File: src/rtl/dot_product_accumulator.sv
`default_nettype none
// ============================================================================
// Module   : dot_product_accumulator
// Brief    : Registered adder-tree lane reduction with per-vector accumulation
//            and valid/ready handshakes on both sides.
// Revision : 1.0 - initial release
// ============================================================================
module dot_product_accumulator #(
  parameter int N             = 8,
  parameter int NUM_INSTANCES = 20,
  parameter int ACC_W         = 32,
  parameter int BEAT_W        = 8
) (
  input  logic                            clk,
  input  logic                            rst,
  input  logic [2*N*NUM_INSTANCES-1:0]    in_products,
  input  logic                            in_valid,
  input  logic                            in_last,
  output logic                            in_ready,
  output logic [ACC_W-1:0]                out_data,
  output logic [BEAT_W-1:0]               out_beats,
  output logic                            out_overflow,
  output logic                            out_valid,
  input  logic                            out_ready
);

  localparam int LANE_W = 2 * N;
  localparam int L      = (NUM_INSTANCES <= 2) ? 1 : $clog2(NUM_INSTANCES);
  localparam int P      = 1 << L;
  localparam int SUM_W  = LANE_W + L;

  logic              w_stall;
  logic [L-1:0]      vld_q;
  logic [L-1:0]      last_q;
  logic [LANE_W-1:0] w_lane [P];
  logic [SUM_W-1:0]  w_tree;
  logic [ACC_W-1:0]  w_sum;
  logic              w_trunc;

  logic [ACC_W-1:0]  acc_q;
  logic [BEAT_W-1:0] beats_q;
  logic              ovf_q;
  logic [ACC_W-1:0]  out_data_q;
  logic [BEAT_W-1:0] out_beats_q;
  logic              out_ovf_q;
  logic              out_valid_q;

  logic [ACC_W:0]    acc_d;
  logic [BEAT_W-1:0] beats_d;
  logic              ovf_d;

  assign w_stall  = out_valid_q && !out_ready;
  assign in_ready = !w_stall;

  for (genvar i = 0; i < P; i++) begin : g_lane
    if (i < NUM_INSTANCES) begin : g_real
      assign w_lane[i] = in_products[LANE_W*i +: LANE_W];
    end else begin : g_pad
      assign w_lane[i] = '0;
    end
  end

  // Level k holds P>>k partial sums, each one bit wider than the level below.
  for (genvar k = 1; k <= L; k++) begin : g_lvl
    localparam int WK    = LANE_W + k;
    localparam int NODES = P >> k;
    for (genvar j = 0; j < NODES; j++) begin : g_node
      logic [WK-1:0] sum_q;
      logic [WK-2:0] w_a;
      logic [WK-2:0] w_b;
      if (k == 1) begin : g_leaf
        assign w_a = w_lane[2*j];
        assign w_b = w_lane[2*j+1];
      end else begin : g_inner
        assign w_a = g_lvl[k-1].g_node[2*j].sum_q;
        assign w_b = g_lvl[k-1].g_node[2*j+1].sum_q;
      end
      always_ff @(posedge clk) begin
        if (!w_stall) begin
          sum_q <= {1'b0, w_a} + {1'b0, w_b};
        end
      end
    end
  end

  assign w_tree = g_lvl[L].g_node[0].sum_q;

  always_ff @(posedge clk) begin
    if (rst) begin
      vld_q <= '0;
    end else if (!w_stall) begin
      vld_q[0] <= in_valid;
      for (int s = 1; s < L; s++) begin
        vld_q[s] <= vld_q[s-1];
      end
    end
  end

  always_ff @(posedge clk) begin
    if (!w_stall) begin
      last_q[0] <= in_last;
      for (int s = 1; s < L; s++) begin
        last_q[s] <= last_q[s-1];
      end
    end
  end

  // Bits dropped by truncation count as overflow of the vector sum.
  if (ACC_W >= SUM_W) begin : g_ext
    assign w_sum   = ACC_W'(w_tree);
    assign w_trunc = 1'b0;
  end else begin : g_trunc
    assign w_sum   = w_tree[ACC_W-1:0];
    assign w_trunc = |w_tree[SUM_W-1:ACC_W];
  end

  assign acc_d   = {1'b0, acc_q} + {1'b0, w_sum};
  assign ovf_d   = ovf_q | acc_d[ACC_W] | w_trunc;
  assign beats_d = (&beats_q) ? beats_q : beats_q + BEAT_W'(1);

  always_ff @(posedge clk) begin
    if (rst) begin
      acc_q       <= '0;
      beats_q     <= '0;
      ovf_q       <= 1'b0;
      out_data_q  <= '0;
      out_beats_q <= '0;
      out_ovf_q   <= 1'b0;
      out_valid_q <= 1'b0;
    end else if (!w_stall) begin
      out_valid_q <= vld_q[L-1] && last_q[L-1];
      if (vld_q[L-1]) begin
        if (last_q[L-1]) begin
          out_data_q  <= acc_d[ACC_W-1:0];
          out_beats_q <= beats_d;
          out_ovf_q   <= ovf_d;
          acc_q       <= '0;
          beats_q     <= '0;
          ovf_q       <= 1'b0;
        end else begin
          acc_q       <= acc_d[ACC_W-1:0];
          beats_q     <= beats_d;
          ovf_q       <= ovf_d;
        end
      end
    end
  end

  assign out_data     = out_data_q;
  assign out_beats    = out_beats_q;
  assign out_overflow = out_ovf_q;
  assign out_valid    = out_valid_q;

endmodule
`default_nettype wire
File: config.mk
export PLATFORM = asap7
export DESIGN_NAME = dot_product_accumulator
export DESIGN_NICKNAME = d
export VERILOG_FILES = /design/src/rtl/dot_product_accumulator.sv
export SDC_FILE = /design/constraint.sdc
export NUM_CORES = 1
export LEC_CHECK = 0
export BUFFER_PORTS_ARGS = -buffer_cell BUFx2_ASAP7_75t_R
export CAP_MARGIN = 25
export CORE_MARGIN = 2
export CORE_UTILIZATION = 55
export CORNER = TC
export DETAILED_ROUTE_END_ITERATION = 7
export PLACE_DENSITY_LB_ADDON = 0.08
export SLEW_MARGIN = 30
export SYNTH_ARGS = -nofsm -noshare
export SYNTH_HDL_FRONTEND = slang
export SYNTH_SLANG_ARGS = --single-unit
File: constraint.sdc
# times in ps, capacitances in fF
create_clock -name clk -period 700 [get_ports clk]
set_clock_uncertainty 20 [all_clocks]
set_input_delay 35 -clock clk [delete_from_list [all_inputs] [get_ports clk]]
set_output_delay 35 -clock clk [all_outputs]
set_load 2 [all_outputs]
File: asap7_excerpts/config.mk
# Excerpt of asap7/config.mk
# The design's config.mk overrides what is set with ?=.
export DONT_USE_CELLS          = *x1p*_ASAP7* *xp*_ASAP7*
export DONT_USE_CELLS          += SDF* ICG*
export PLACE_DENSITY ?= 0.60
export MIN_ROUTING_LAYER       ?= M2
export MIN_CLK_ROUTING_LAYER   ?= M4
export MAX_ROUTING_LAYER       ?= M7
File: asap7_excerpts/tech.lef
# Excerpt of asap7/lef/asap7_tech_1x_201209.lef
LAYER M2
  TYPE ROUTING ;
  DIRECTION HORIZONTAL ;
  WIDTH 0.018 ;
  PITCH 0.045 0.036 ;
END M2
LAYER M3
  TYPE ROUTING ;
  DIRECTION VERTICAL ;
  PITCH 0.036 ;
  WIDTH 0.018 ;
END M3
LAYER M4
  TYPE ROUTING ;
  DIRECTION HORIZONTAL ;
  PITCH 0.048 ;
  WIDTH 0.024 ;
END M4
LAYER M5
  TYPE ROUTING ;
  DIRECTION VERTICAL ;
  PITCH 0.048 ;
  WIDTH 0.024 ;
END M5
LAYER M6
  TYPE ROUTING ;
  DIRECTION HORIZONTAL ;
  PITCH 0.064 ;
  WIDTH 0.032 ;
END M6
LAYER M7
  TYPE ROUTING ;
  DIRECTION VERTICAL ;
  PITCH 0.064 ;
  WIDTH 0.032 ;
  TYPE ROUTING ;
  DIRECTION VERTICAL ;
END M7
# Excerpt of asap7/lef/asap7sc7p5t_28_R_1x_220121a.lef
SITE asap7sc7p5t
  CLASS CORE ;
  SIZE 0.054 BY 0.270 ;
END asap7sc7p5t
File: asap7_excerpts/setRC.tcl
# Excerpt of asap7/setRC.tcl
# kohm/um and fF/um, for estimates until the routed wires are extracted.
set_layer_rc -layer M2 -resistance 4.62311E-02 -capacitance 1.84542E-01
set_layer_rc -layer M3 -resistance 3.63251E-02 -capacitance 1.53955E-01
set_layer_rc -layer M4 -resistance 2.03083E-02 -capacitance 1.89434E-01
set_layer_rc -layer M5 -resistance 1.93005E-02 -capacitance 1.71593E-01
set_layer_rc -layer M6 -resistance 1.18619E-02 -capacitance 1.76146E-01
set_layer_rc -layer M7 -resistance 1.25311E-02 -capacitance 1.47030E-01
set_wire_rc -signal -resistance 3.23151E-02 -capacitance 1.73323E-01
set_wire_rc -clock -resistance 5.13971E-02 -capacitance 1.44549E-01
File: asap7_excerpts/cells.lib
/* Excerpt of the cell library that the flow read, with its values unchanged. Cells: for some kinds
   of gate, the type with the most total area after synthesis of the first run. Some cells of the
   worst setup path after synthesis of the first run are included. Some of that path's arcs have
   their delay table, with only the index points near the path's slews and loads. Of an arc's
   conditions, only those that set its delay on the path are kept. All files have the units and
   conditions of the first. Everything else is left out. */
/* asap7/lib/NLDM/asap7sc7p5t_AO_RVT_TT_nldm_211120.lib.gz */
library (asap7sc7p5t_AO_RVT_TT_nldm_211120) {
  delay_model : table_lookup;
  capacitive_load_unit (1,ff);
  leakage_power_unit : "1pW";
  time_unit : "1ps";
  voltage_unit : "1V";
  nom_temperature : 25;
  nom_voltage : 0.7;
  operating_conditions (PVT_0P7V_25C) {
    process : 1;
    temperature : 25;
    voltage : 0.7;
  }
  lu_table_template (delay_template_7x7_x1) {
    variable_1 : input_net_transition;
    variable_2 : total_output_net_capacitance;
  }
  cell (AO21x1_ASAP7_75t_R) {
    area : 0.08748;
    leakage_power () {
      value : 121.333;
    }
    pin (Y) {
      direction : output;
      function : "(A1 * A2) + (B)";
      timing () {
        related_pin : "A2";
        timing_sense : positive_unate;
        timing_type : combinational;
        cell_rise (delay_template_7x7_x1) {
          index_1 ("5, 10");
          index_2 ("0.72, 1.44, 2.88");
          values ( \
            "16.8038, 20.1051, 26.1078", \
            "18.3292, 21.6238, 27.6304" \
          );
        }
      }
    }
    pin (A1) {
      direction : input;
      capacitance : 0.556025;
    }
    pin (A2) {
      direction : input;
      capacitance : 0.57002;
    }
    pin (B) {
      direction : input;
      capacitance : 0.570737;
    }
  }
}
/* asap7/lib/NLDM/asap7sc7p5t_INVBUF_RVT_TT_nldm_220122.lib.gz */
library (asap7sc7p5t_INVBUF_RVT_TT_nldm_211120) {
  lu_table_template (delay_template_7x7_x1) {
    variable_1 : input_net_transition;
    variable_2 : total_output_net_capacitance;
  }
  cell (INVx1_ASAP7_75t_R) {
    area : 0.04374;
    pin (Y) {
      direction : output;
      function : "!A";
      timing () {
        related_pin : "A";
        timing_sense : negative_unate;
        timing_type : combinational;
        cell_rise (delay_template_7x7_x1) {
          index_1 ("5, 10, 20");
          index_2 ("0.72, 1.44, 2.88");
          values ( \
            "6.90715, 9.84125, 15.5755", \
            "8.69936, 11.6159, 17.3129", \
            "11.5932, 15.2686, 21.1646" \
          );
        }
      }
    }
    pin (A) {
      direction : input;
      capacitance : 0.619928;
    }
  }
}
/* asap7/lib/NLDM/asap7sc7p5t_OA_RVT_TT_nldm_211120.lib.gz */
library (asap7sc7p5t_OA_RVT_TT_nldm_211120) {
  lu_table_template (delay_template_7x7_x1) {
    variable_1 : input_net_transition;
    variable_2 : total_output_net_capacitance;
  }
  cell (OA211x2_ASAP7_75t_R) {
    area : 0.11664;
    pin (Y) {
      direction : output;
      function : "(A1 * B * C) + (A2 * B * C)";
      timing () {
        related_pin : "A1";
        timing_sense : positive_unate;
        timing_type : combinational;
        cell_fall (delay_template_7x7_x1) {
          index_1 ("10, 20");
          index_2 ("1.44, 2.88, 5.76");
          values ( \
            "32.9037, 36.8356, 43.1907", \
            "35.2463, 39.199, 45.577" \
          );
        }
      }
    }
    pin (A1) {
      direction : input;
      capacitance : 0.488092;
    }
    pin (A2) {
      direction : input;
      capacitance : 0.516908;
    }
    pin (B) {
      direction : input;
      capacitance : 0.393812;
    }
    pin (C) {
      direction : input;
      capacitance : 0.404454;
    }
  }
}
/* asap7/lib/NLDM/asap7sc7p5t_SEQ_RVT_TT_nldm_220123.lib */
library (asap7sc7p5t_SEQ_RVT_TT_nldm_220123) {
  lu_table_template (delay_template_7x7) {
    variable_1 : input_net_transition;
    variable_2 : total_output_net_capacitance;
  }
  cell (DFFHQNx1_ASAP7_75t_R) {
    area : 0.2916;
    leakage_power () {
      value : 229.737;
    }
    pin (QN) {
      direction : output;
      function : "IQN";
      timing () {
        related_pin : "CLK";
        timing_sense : non_unate;
        timing_type : rising_edge;
        cell_fall (delay_template_7x7) {
          index_1 ("5, 10");
          index_2 ("2.88, 5.76");
          values ( \
            "58.9449, 71.3712", \
            "60.6831, 73.1098" \
          );
        }
      }
    }
    pin (CLK) {
      direction : input;
      capacitance : 0.474736;
    }
    pin (D) {
      direction : input;
      capacitance : 0.558822;
    }
    ff (IQN,IQNN) {
      clocked_on : "CLK";
      next_state : "!D";
    }
  }
}
/* asap7/lib/NLDM/asap7sc7p5t_SIMPLE_RVT_TT_nldm_211120.lib.gz */
library (asap7sc7p5t_SIMPLE_RVT_TT_nldm_211120) {
  lu_table_template (delay_template_7x7_x1) {
    variable_1 : input_net_transition;
    variable_2 : total_output_net_capacitance;
  }
  cell (FAx1_ASAP7_75t_R) {
    area : 0.20412;
    pin (CON) {
      direction : output;
      function : "(!A * !B) + (!A * !CI) + (!B * !CI)";
      timing () {
        related_pin : "CI";
        timing_sense : negative_unate;
        timing_type : combinational;
        when : "(A * !B)";
        cell_fall (delay_template_7x7_x1) {
          index_1 ("5, 10, 20, 40");
          index_2 ("1.44, 2.88, 5.76");
          values ( \
            "18.3907, 26.7797, 43.4338", \
            "20.0678, 28.4641, 45.1133", \
            "23.1991, 31.6901, 48.2413", \
            "29.6789, 38.1638, 54.9147" \
          );
        }
      }
    }
    pin (SN) {
      direction : output;
      function : "(A * B * !CI) + (A * !B * CI) + (!A * B * CI) + (!A * !B * !CI)";
    }
    pin (A) {
      direction : input;
      capacitance : 1.82696;
    }
    pin (B) {
      direction : input;
      capacitance : 1.99671;
    }
    pin (CI) {
      direction : input;
      capacitance : 1.49446;
    }
  }
  cell (MAJx2_ASAP7_75t_R) {
    area : 0.13122;
    leakage_power () {
      value : 196.641;
    }
    pin (Y) {
      direction : output;
      function : "(A * B) + (A * C) + (B * C)";
    }
    pin (A) {
      direction : input;
      capacitance : 0.597618;
    }
    pin (B) {
      direction : input;
      capacitance : 1.12771;
    }
    pin (C) {
      direction : input;
      capacitance : 0.95901;
    }
  }
  cell (OR2x2_ASAP7_75t_R) {
    area : 0.08748;
    pin (Y) {
      direction : output;
      function : "(A) + (B)";
      timing () {
        related_pin : "A";
        timing_sense : positive_unate;
        timing_type : combinational;
        cell_fall (delay_template_7x7_x1) {
          index_1 ("10, 20");
          index_2 ("1.44, 2.88, 5.76");
          values ( \
            "24.6665, 28.09, 33.7801", \
            "27.2694, 30.695, 36.3814" \
          );
        }
      }
    }
    pin (A) {
      direction : input;
      capacitance : 0.506717;
    }
    pin (B) {
      direction : input;
      capacitance : 0.520764;
    }
  }
  cell (XNOR2x2_ASAP7_75t_R) {
    area : 0.16038;
    pin (Y) {
      direction : output;
      function : "(A * B) + (!A * !B)";
      timing () {
        related_pin : "B";
        timing_sense : negative_unate;
        timing_type : combinational;
        when : "!A";
        cell_rise (delay_template_7x7_x1) {
          index_1 ("5, 10");
          index_2 ("1.44, 2.88");
          values ( \
            "28.2009, 31.5034", \
            "29.7374, 33.0178" \
          );
        }
      }
    }
    pin (A) {
      direction : input;
      capacitance : 0.972655;
    }
    pin (B) {
      direction : input;
      capacitance : 0.940348;
    }
  }
  cell (XOR2x2_ASAP7_75t_R) {
    area : 0.16038;
    leakage_power () {
      value : 239.295;
    }
    pin (Y) {
      direction : output;
      function : "(A * !B) + (!A * B)";
    }
    pin (A) {
      direction : input;
      capacitance : 0.920837;
    }
    pin (B) {
      direction : input;
      capacitance : 0.972031;
    }
  }
}
; After elaboration in Yosys (flattened, before gate mapping)
; Index checks and enable logic that the tools add are counted.
; W data, S select, Z words.
[op_classes]
add_sub_neg = 21
n_mux = 4
bitwise = 2
n_reduce_logical = 7
[op_table]
columns = cell, n
row1 = $add A16 B16 Y17, 10
row2 = $add A17 B17 Y18, 5
row3 = $add A18 B18 Y19, 2
row4 = $add A32 B21 Y33, 1
row5 = $mux W32, 1
row6 = $add A20 B18 Y21, 1
row7 = $add A19 B19 Y20, 1
row8 = $mux W8, 2
row9 = $add A8 B1 Y8 const B, 1
row10 = $reduce_and A8 Y1, 1
row11 = $reduce_and A3 Y1, 1
row12 = $logic_and A1 B1 Y1, 2
row13 = $logic_not A1 Y1, 2
row14 = $reduce_and A2 Y1, 1
row15 = $mux W1, 1
row16 = $not A1 Y1, 1
row17 = $or A1 B1 Y1, 1
[totals]
register_bits = 468
output_inout_bits = 43

; Depth between registers and ports, before layout
; Gate-level depths: netlist of the first run.
[logic_depth]
word_depth = 4
mapped_depth = 14
ltp_nobuf = 14

; Least setup slack after synthesis of the first run
; No wires, ideal clock.
[synth_timing]
path_type = reg-to-reg
from = register g_lvl[2].g_node[1].sum_q[1]
to = register g_lvl[3].g_node[0].sum_q[12]
arrival_time_ps = 404.0
t_required_ps = 660.0
setup_slack_ps = 256.0
path_stages_with_launch = 14
synth_period_minus_slack_ps = 444.0
path_cell_list = DFFHQNx1 > OA22x2 > OR2x2 > MAJx2 > INVx1 > FAx1 > MAJx2 > MAJx2 > OA211x2 > MAJx2 > OA21x2 > OR2x2 > XNOR2x2 > AO21x1
[synth_between]
elab_chain_cells = 1
[synth_lines]
columns = element, line
row1 = "start, declared", 68  ; logic [WK-1:0] sum_q;
row2 = "start signal, assigned", 80  ; sum_q <= {1'b0, w_a} + {1'b0, w_b};
row3 = $add A18 B18 Y19, 80
row4 = "end signal, assigned", 80
row5 = "end, declared", 68
; Every way passes these cells.
; A chain may end at the register's enable or synchronous reset.

; Final worst setup path of the first run
[layout_timing]
from = register out_valid_q, in the netlist out_valid
to = output in_ready
[layout_between]
elab_chain_cells = 2
[layout_lines]
columns = element, line
row1 = "start, declared", 46  ; logic out_valid_q;
row2 = "start signal, assigned", 131  ; out_valid_q <= vld_q[L-1] && last_q[L-1];
row3 = $logic_and A1 B1 Y1, 52  ; assign w_stall = out_valid_q && !out_ready;
row4 = $logic_not A1 Y1, n/a
row5 = "end, declared", 19  ; output logic in_ready,
; Every way passes these cells.

; Cells and area after synthesis of the first run, for the excerpt's cell types
[synth_cell_usage]
columns = cell, n, total_area_um2
row1 = DFFHQNx1, 468, 136.469
row2 = XOR2x2, 356, 57.095
row3 = XNOR2x2, 273, 43.784
row4 = MAJx2, 305, 40.022
row5 = AO21x1, 330, 28.868
row6 = OR2x2, 173, 15.134
row7 = OA211x2, 72, 8.398
row8 = INVx1, 167, 7.305
row9 = FAx1, 22, 4.491
row10 = types not in the excerpt (33), 1685, 171.023
row11 = total, 3851, 512.589

; Cell delays on the worst setup path before layout of the first run
; No wires, ideal clock.
[synth_launch]
path_type = reg-to-reg
launch_clk_at_ps = 0.0
[synth_arcs]
columns = cell, pins, edge_in_out, input_slew_ps, load_cap_fF, cell_delay_ps
row1 = DFFHQNx1, CLK to QN, rise to fall, 0.0, 3.48, 59.8
row2 = OA22x2, B2 to Y, fall to fall, 38.8, 1.48, 36.8
row3 = OR2x2, A to Y, fall to fall, 12.6, 0.96, 24.2
row4 = MAJx2, C to Y, fall to fall, 9.6, 0.62, 26.6
row5 = INVx1, A to Y, fall to rise, 10.1, 1.49, 11.9
row6 = FAx1, CI to CON, rise to fall, 16.0, 1.92, 24.8
row7 = MAJx2, C to Y, fall to fall, 38.8, 0.96, 35.3
row8 = MAJx2, C to Y, fall to fall, 10.7, 2.00, 30.3
row9 = OA211x2, A1 to Y, fall to fall, 14.7, 1.79, 35.0
row10 = MAJx2, C to Y, fall to fall, 16.8, 0.57, 28.5
row11 = OA21x2, B to Y, fall to fall, 9.9, 2.67, 21.2
row12 = OR2x2, A to Y, fall to fall, 16.2, 0.84, 24.8
row13 = XNOR2x2, B to Y, fall to rise, 9.2, 0.57, 27.5
row14 = AO21x1, A2 to Y, rise to rise, 8.9, 0.56, 17.3
[synth_capture]
arrival_time_ps = 404.0
t_required_ps = 660.0
setup_slack_ps = 256.0

==> results of run 1 <==
-- final cells by class --
| type | instances | area, sq um | area share |
|---|---|---|---|
| clock inverters | 6 | 0.8456 | 0.001420 |
| repair buffers | 984 | 73.67 | 0.1237 |
| inverters | 167 | 7.348 | 0.01234 |
| multi-input cells | 3061 | 357.4 | 0.6001 |
| well taps | 281 | 8.194 | 0.01376 |
| clock buffers | 43 | 11.58 | 0.01944 |
| flip-flops and latches | 468 | 136.5 | 0.2292 |
-- routing by layer --
metal  share of wire  routed length, microns
M2              0.43                    4252
M3              0.47                    4617
M6                 0                       0
M4             0.065                     636
M5             0.036                     350
M7                 0                       0
-- tightest hold or removal path, cell delays in order --
cell and delay [ps]:
BUFx2_ASAP7_75t_R 20, FAx1_ASAP7_75t_R 21, BUFx2_ASAP7_75t_R 21, NAND2x1_ASAP7_75t_R 8, BUFx2_ASAP7_75t_R 17, OA21x2_ASAP7_75t_R 15
-- layout by cell type, fill, tap and decap left out, types with 8 or more instances in the layout --
cell type	instances
OR2x2_ASAP7_75t_R	173
AO221x1_ASAP7_75t_R	54
INVx1_ASAP7_75t_R	166
OA211x2_ASAP7_75t_R	72
OA22x2_ASAP7_75t_R	25
XOR2x2_ASAP7_75t_R	356
NOR3x1_ASAP7_75t_R	8
BUFx16f_ASAP7_75t_R	24
BUFx6f_ASAP7_75t_R	8
OA31x2_ASAP7_75t_R	8
AND4x1_ASAP7_75t_R	22
BUFx3_ASAP7_75t_R	16
BUFx2_ASAP7_75t_R	957
NAND2x1_ASAP7_75t_R	199
MAJx2_ASAP7_75t_R	305
OAI22x1_ASAP7_75t_R	55
FAx1_ASAP7_75t_R	22
AO22x1_ASAP7_75t_R	15
AND2x2_ASAP7_75t_R	302
OA21x2_ASAP7_75t_R	229
OR5x1_ASAP7_75t_R	16
AO31x2_ASAP7_75t_R	19
AO21x1_ASAP7_75t_R	329
XNOR2x2_ASAP7_75t_R	273
OR4x1_ASAP7_75t_R	31
AND3x1_ASAP7_75t_R	65
BUFx10_ASAP7_75t_R	10
NOR2x1_ASAP7_75t_R	218
AO32x1_ASAP7_75t_R	14
OR3x1_ASAP7_75t_R	86
DFFHQNx1_ASAP7_75t_R	468
OAI21x1_ASAP7_75t_R	40
AOI21x1_ASAP7_75t_R	74
-- logic make-up (layout without fill, tap and decap cells) --
group,count (synthesis),after routing,share of synthesized area
AND/OR/NAND/NOR,1135,1135,0.1987
buffers and inverters,322,1200,0.03661
AO/OA/AOI/OAI,966,966,0.2134
adder cells (fa/ha/maj),327,327,0.08684
flip-flops,468,468,0.2662
XOR/XNOR,633,633,0.1982
-- synthesized netlist by cell type (54+ instances only) --
cell / count
DFFHQNx1_ASAP7_75t_R: 468
XOR2x2_ASAP7_75t_R: 356
AO21x1_ASAP7_75t_R: 330
MAJx2_ASAP7_75t_R: 305
AND2x2_ASAP7_75t_R: 302
XNOR2x2_ASAP7_75t_R: 273
OA21x2_ASAP7_75t_R: 229
NOR2x1_ASAP7_75t_R: 218
NAND2x1_ASAP7_75t_R: 199
OR2x2_ASAP7_75t_R: 173
INVx1_ASAP7_75t_R: 167
BUFx2_ASAP7_75t_R: 152
OR3x1_ASAP7_75t_R: 86
AOI21x1_ASAP7_75t_R: 74
OA211x2_ASAP7_75t_R: 72
AND3x1_ASAP7_75t_R: 65
OAI22x1_ASAP7_75t_R: 55
AO221x1_ASAP7_75t_R: 54
-- report_power, final --
part / leakage, nW / total, mW / internal, mW / switching [mW]
Combinational: 380 / 2.79 / 1.78 / 1.00
Sequential: 107 / 1.68 / 1.29 / 0.384
Clock: 18.8 / 0.640 / 0.353 / 0.288
-- worst paths after layout --
path,to,slack [ps]
min,g_lvl[1].g_node[4].sum_q[1],3
max,in_ready,180
max reg2reg,g_lvl[1].g_node[8].sum_q[14],214
min reg2reg,g_lvl[4].g_node[1].sum_q[5],26
-- registers in the layout, indices dropped and copies added (netlist names) --
name and cells:
acc_q 32, out_beats 8, vld_q 5, out_overflow 1, last_q 5, beats_q 8
ovf_q 1, out_valid 1, g_lvl.g_node.sum_q 375, out_data 32
-- per-stage QoR --
step / hold slack (ps) / power [mW] / setup slack [ps] / instances
floorplan: 23.21 / 4.121 / 256.0 / 3851
global placement: 31.43 / 4.386 / 241.9 / 4367
detailed placement: 31.95 / 4.396 / 245.3 / 4371
CTS: 0.3321 / 5.124 / 186.1 / 5008
global route: 1.896 / 5.281 / 163.1 / 5010
finish: 3.213 / 5.106 / 180.4 / 5010
-- timing repair --
action | in CTS | in global routing
gates resized for setup | 0 | 0
hold buffers | 588 | 0
endpoints found under the hold margin | 191 | 0
==> results by stage, run 1 <==
Run status:
- The flow ran to the end, and the final reports show no timing, DRC or antenna violations.

Critical path:
- Among all stages on the critical path, the largest delay is contributed by INVx4_ASAP7_75t_R.
- The critical path contains buffers and inverters numbering 4 combined.
- The startpoint identified for the worst register-to-register timing path is out_valid.
- Traced cell by cell, the critical path runs through BUFx3, NOR2x1, INVx4, BUFx10, BUFx2.
- The critical path launch point type is a flop.
- The data arrival time of the critical path is 465 ps.
- The largest driver fanout on the critical path is 63.
- In this run the worst setup path begins at out_valid.
- The worst setup path is of the reg2out kind.
- At the worst endpoint, the required time is 645 ps.
- The total stage count of the critical path is 5.
- The depth of the most critical reg-to-reg path is 7.
- For this run, the slowest stage of the critical path takes 86 ps.
- On the critical path the largest part of the delay comes from buffers and inverters.
- The kind of end point of the critical path is an output port.

Global route:
- The pin count of the biggest net entering global routing is 146.
- The via count of the first global-routing pass came to 33062.
- In the global route stage, M2 resource usage came out at 0.2351.
- For this run, global-route usage on M4 was measured as 0.01929.
- The global-route track usage on M3 is 0.1915.
- The global routing stage identified its most utilized layer as M2.
- The overflow left after global routing is 0.
- For this run, the total global-route usage over all layers was measured as 0.09580.
- The wire length of the first global-routing pass is 15780 microns.

Logic synthesis:
- A synthesized cell averages 0.1331 sq um.
- The share of synthesized area in the top cell type comes to 0.2662.
- Synthesis instantiated 42 different standard cells from the library.
- The sequential element share of the synthesized area is 0.2662.
- The synthesized instance count is 3851.
- The biggest area consumer among synthesized cells is DFFHQNx1_ASAP7_75t_R.
- The most used flip-flop cell after synthesis is DFFHQNx1_ASAP7_75t_R.
- After synthesis the netlist holds a flip-flop and latch count of 468.
- Summing every instance area after synthesis gives 512.6 sq um.
- Ranked by total cell area, the synthesized netlist is headed by DFFHQNx1_ASAP7_75t_R (27%), XOR2x2_ASAP7_75t_R (11%), XNOR2x2_ASAP7_75t_R (8.5%).
- The share of synthesized registers carrying an async set or reset is 0.
- Synthesis produced a netlist with a net count of 4198.
- The count of yosys warnings during synthesis is 1.

Clocking:
- Buffers inserted during clock tree synthesis total 27.
- The clock tree from TritonCTS is done.
- The H-tree depth is 1.
- The number of clock sinks is 468.
- The clock slew seen by the registers of the worst setup and hold paths is 20 ps.
- For the worst-skew pair, the clock arrives at the later sink with an insertion delay of 100 ps.
- Counting along the longest clock path gives a buffer depth of 3.
- The number of buffers inserted to repair setup after CTS is 0.
- The clock tree root buffer cell is BUFx8_ASAP7_75t_R.

Timing:
- The worst pin sits at a relative slew slack of 0.3189.
- At the pin with the least slew margin, the transition time is 218.0 ps.
- Counting I/O delays and the setup requirement, the final critical path takes 519.6 ps.
- The number of hold violations in the final report is 0.
- The number of pins with negative max-slew slack in the final report is 0.
- Setup violations remaining at the end of the flow were counted as 0.
- The timing-limited maximum frequency is 1924 MHz.
- Summed over all failing endpoints, the final setup total negative slack is 0 ps.
- Setup repair after global routing left no endpoint under its margin.
- In the finished design, the share of the clock period the worst path needs comes to 0.7423.

Flow run:
- Across the run, the number of max-cap violations was 0.

Finish:
- Fill cells in the final layout number 5043.
- The number of nets in the finished design is 5056.
- After routing the design area is 595.5 sq um.
- Relative to the synthesized area, the layout overhead comes to 16.17%.
- In the final layout, the share of cells above drive strength 1 is 0.5959.
- The repair_antennas step left the layout with diodes totalling 0.
- The final core area utilization is 0.6466.

Power and ir drop:
- The standby leakage power is 505.3 nW.
- The power density over cell area is 8574 nW/um^2.
- VDD sags by at most 4111 uV.

Detailed routing:
- Summing over every cut layer, the via total after detailed routing is 35913.
- In the routed layout, each cell is associated on average with a via count of 7.168.
- The detailed-route wire length per cell is 1.967 microns.
- The number of optimization iterations in the first detailed-route pass is 4.
- The sum of routed wire length over all layers is 9857 microns.
- The first routing iteration left 797 violations.
- For this run, design rule violations remaining after detail routing come to 0.
- Once detail routing completed, the nets flagged for antenna violations numbered 0.

Die:
- After floorplanning, the core was divided into 112 placement rows.
- Measured along the y axis, the die boundary spans 34.53 microns.
- The core region is 921.0 sq um.
- The die is 34.53 microns wide.
- The die covers 1192 sq um.
- The initial utilization of the core area, before any placement, comes to 0.5566.
- In this run the count of I/O pins placed on the die edge is 368.

Placement:
- Port buffering added 367 buffers.
- Routability-driven placement finished with a final weighted congestion of 0.5739.
- Once placement finished, the instance area stood at 539.3 sq um.
- The sum of net half-perimeters after detailed placement is 7464 microns.

Min path:
- The worst hold-check path type is in2reg.
- The startpoint identified for the worst hold timing path is in_products[145].
- The count of cells along the worst hold path is 6.
Power figures use the tool's default switching activity.
==> run 2: changes to the inputs <==
==> constraint.sdc (replaced) <==
# times in ps, capacitances in fF
create_clock -name clk -period 480 [get_ports clk]
set_clock_uncertainty 20 [all_clocks]
set_input_delay 24 -clock clk [delete_from_list [all_inputs] [get_ports clk]]
set_output_delay 24 -clock clk [all_outputs]
set_load 2 [all_outputs]
==> run 2 against run 1 <==
Compared with the run above: via count up 3.2%; combinational power up 49%; sequential power up 45%; utilization up 1.6 points; register-to-register slack worse by 190 ps; die area unchanged; non-clock buffer count up 223; global-route usage up 0.38 points; highest routed layer unchanged; setup slack worse by 160 ps; sequential cell count unchanged.
==> results by stage, run 2 (synthesized netlist as in run 1, its figures left out) <==
Clocking:
- The clock latency of the later-clocked register in the worst-skew pair is 102 ps (was 100 ps).
- The H-tree depth is 1 (unchanged).
- The count of hold-fix buffers inserted at cts is 781 (was 588).
- The clock tree from TritonCTS is done (unchanged).
- The number of buffers inserted to repair setup after CTS is 0 (unchanged).
- The buffer depth of the longest clock path is 3 (unchanged).
- The number of clock sinks was 468 (unchanged).
- The number of CTS-inserted buffers is 27 (unchanged).
- The quantity of gates resized following cts is 0 (unchanged).
- The clock slew seen by the registers of the worst setup and hold paths is 17 ps (was 20 ps).
- The clock tree root buffer cell was BUFx8_ASAP7_75t_R (unchanged).

Critical path:
- The critical path's slowest cell is INVx4_ASAP7_75t_R (unchanged).
- Worst-path cell chain: NOR2x1, INVx4, BUFx6f, BUFx6f, BUFx2 (was BUFx3, NOR2x1, INVx4, BUFx10, BUFx2).
- By instance count, the cell type seen most on the critical path is BUFx6f_ASAP7_75t_R.
- The data arrival time of the critical path came to 417 ps (was 465 ps).
- The startpoint-to-endpoint class of the critical path is reg2out (unchanged).
- The highest cell delay on the worst timing path is 58 ps (was 86 ps).
- The critical path launch point type is a flop (unchanged).
- The required time of the worst setup path is 436 ps (was 645 ps).
- The largest driver fanout on the critical path is 42 (was 63).
- The kind of end point of the critical path is an output port (unchanged).

Timing:
- Subtracting the final worst setup slack from the clock period gives 461.1 ps.
- The remaining max-slew budget at the tightest pin is 0.4049 (was 0.3189).
- The final setup violation count is 0 (unchanged).
- For this run, the top clock speed supported by timing is 2169 MHz.
- The number of hold violations in the final report came to 0 (unchanged).
- The post-route fraction of the period consumed by the critical path is 0.9605.
- The number of pins with negative max-slew slack in the final report came to 0 (unchanged).
- RSZ-0062 raised after global routing: false (unchanged).
- The post-route setup TNS is 0 ps (unchanged).
- The actual slew at the worst max-slew pin came to 190.4 ps (was 218.0 ps).

Die:
- The placeable core region came to 921.0 sq um (unchanged).
- The number of core rows is 112 (unchanged).
- The die width is 34.53 microns (unchanged).
- The die area is 1192 sq um (unchanged).
- The starting density of the core is 0.5566 (unchanged).
- The y dimension of the die is 34.53 microns (unchanged).
- The I/O pin count is 368 (unchanged).

Global route:
- The overflow left after global routing is 0 (unchanged).
- The via count of the first global-routing pass came to 34591 (was 33062).
- The overall global routing resource usage is 0.09959 (was 0.09580).
- The pin count of the biggest net entering global routing is 179 (was 146).
- The wire length of the first global-routing pass is 16420 microns (was 15780 microns).

Power and ir drop:
- The worst voltage drop across the vdd grid is 5876 uV (was 4111 uV).
- The standby leakage power is 521.3 nW (was 505.3 nW).
- The power density over cell area is 12210 nW/um^2 (was 8574 nW/um^2).

Placement:
- The global placer's final weighted congestion is 0.5695 (was 0.5739).
- The port buffer count is 367 (unchanged).
- The sum of net half-perimeters after detailed placement is 7601 microns (was 7464 microns).
- The area after detailed placement was 542.3 sq um (was 539.3 sq um).

Finish:
- The area added between synthesis and finish is 19.08% (was 16.17%).
- Top library cells by usage in the layout, fill and taps aside: BUFx2_ASAP7_75t_R (1152), DFFHQNx1_ASAP7_75t_R (468), XOR2x2_ASAP7_75t_R (356), AO21x1_ASAP7_75t_R (329), MAJx2_ASAP7_75t_R (305) (was BUFx2_ASAP7_75t_R (957), DFFHQNx1_ASAP7_75t_R (468), XOR2x2_ASAP7_75t_R (356), AO21x1_ASAP7_75t_R (329), MAJx2_ASAP7_75t_R (305)).
- The fraction of final layout cells with drive strength greater than 1 is 0.6139 (was 0.5959).
- The number of flip-flops in the largest register came to 375 (unchanged).
- The commonest non-fill, non-tap cell in the layout is BUFx2_ASAP7_75t_R (unchanged).
- The number of nets in the finished design was 5279 (was 5056).
- The antenna diode count was 0 (unchanged).
- The register ranked first by flip-flop count is g_lvl.g_node.sum_q (unchanged).
- The area of all placed cells without fillers is 610.4 sq um (was 595.5 sq um).
- The filler cell count in the final layout is 4973 (was 5043).

Detailed routing:
- The detail-routed via count per cell came to 7.086 (was 7.168).
- The number of optimization iterations in the first detailed-route pass was 6 (was 4).
- The detailed-route wire length per cell is 1.949 microns (was 1.967 microns).
- The number of nets with antenna violations after detailed routing came to 0 (unchanged).
- The sum of routed wire length over all layers came to 10190 microns (was 9857 microns).
- The number of vias after detailed routing was 37061 (was 35913).
- The count of routing violations after the opening detailed-route iteration is 771 (was 797).
- The DRC violation count after routing was 0 (unchanged).

Flow run:
- The total of max-cap violations is 0 (unchanged).

Min path:
- The worst hold-check path type is in2reg (unchanged).

Run status:
- Outcome: finished clean (unchanged).
[run 2: cell count changes in the layout (fill, tap and decap cells not counted), sizes merged]
cell / delta
INV: +1
BUF: +220
CKINVDC: -1
[run 2: per-layer routing]
| metal | GRT usage | wire length, microns | vias to the layer above |
|---|---|---|---|
| M7 | 0 | 0 | - |
| M6 | 0 | 0 | 0 |
| M5 | 0.02080 | 387 | 0 |
| M4 | 0.01910 | 613 | 266 |
| M3 | 0.2048 | 4877 | 1290 |
| M2 | 0.2375 | 4314 | 20149 |
| M1 | - | - | 15356 |
[run 2: worst paths after layout]
| check | cells after the start | end | slack [ps] | from |
|---|---|---|---|---|
| setup / recovery | 5 | in_ready | 19 | out_valid |
| hold / removal | 5 | g_lvl[1].g_node[9].sum_q[2] | 6 | in_products[306] |
| setup reg to reg | 14 | g_lvl[3].g_node[0].sum_q[16] | 24 | g_lvl[2].g_node[0].sum_q[1] |
| hold reg to reg | 1 | g_lvl[4].g_node[1].sum_q[5] | 23 | g_lvl[3].g_node[2].sum_q[5] |
[run 2: final cells by class]
cell class,count,area (sq um),share of cell area
clock buffers,40,10.24,0.01677
clock inverters,6,0.5395,0.0008838
inverters,167,7.348,0.01204
multi-input cells,3061,357.4,0.5855
flip-flops and latches,468,136.5,0.2236
well taps,281,8.194,0.01342
repair buffers,1207,90.25,0.1479
[run 2: power by group]
| part | switching [mW] | leakage [nW] | internal, mW | total, mW |
|---|---|---|---|---|
| logic | 1.50 | 398 | 2.66 | 4.16 |
| registers | 0.551 | 107 | 1.89 | 2.44 |
| clock network | 0.409 | 16.4 | 0.449 | 0.858 |
| total | 2.46 | 521 | 4.99 | 7.45 |
[run 2: stage by stage]
step	worst slack (ps)	instances	hold slack (ps)	total power, mW	util
2_1_floorplan	35.98	3851	12.21	6.010	-
3_3_place_gp	30.49	4402	31.34	6.404	0.5888
3_5_place_dp	28.88	4402	31.70	6.424	0.5888
4_1_cts	25.15	5229	0.03157	7.474	0.6623
5_1_grt	8.515	5230	0.06922	7.715	0.6628
6_report	18.94	5230	6.055	7.455	0.6628
[run 2: worst max-delay path, delay by kind of cell, from the launching register on]
| kind | cells | cell delay [ps] |
|---|---|---|
| buf+inv | 4 | 173 |
| flops | 1 | 57 |
| simple gates | 1 | 54 |
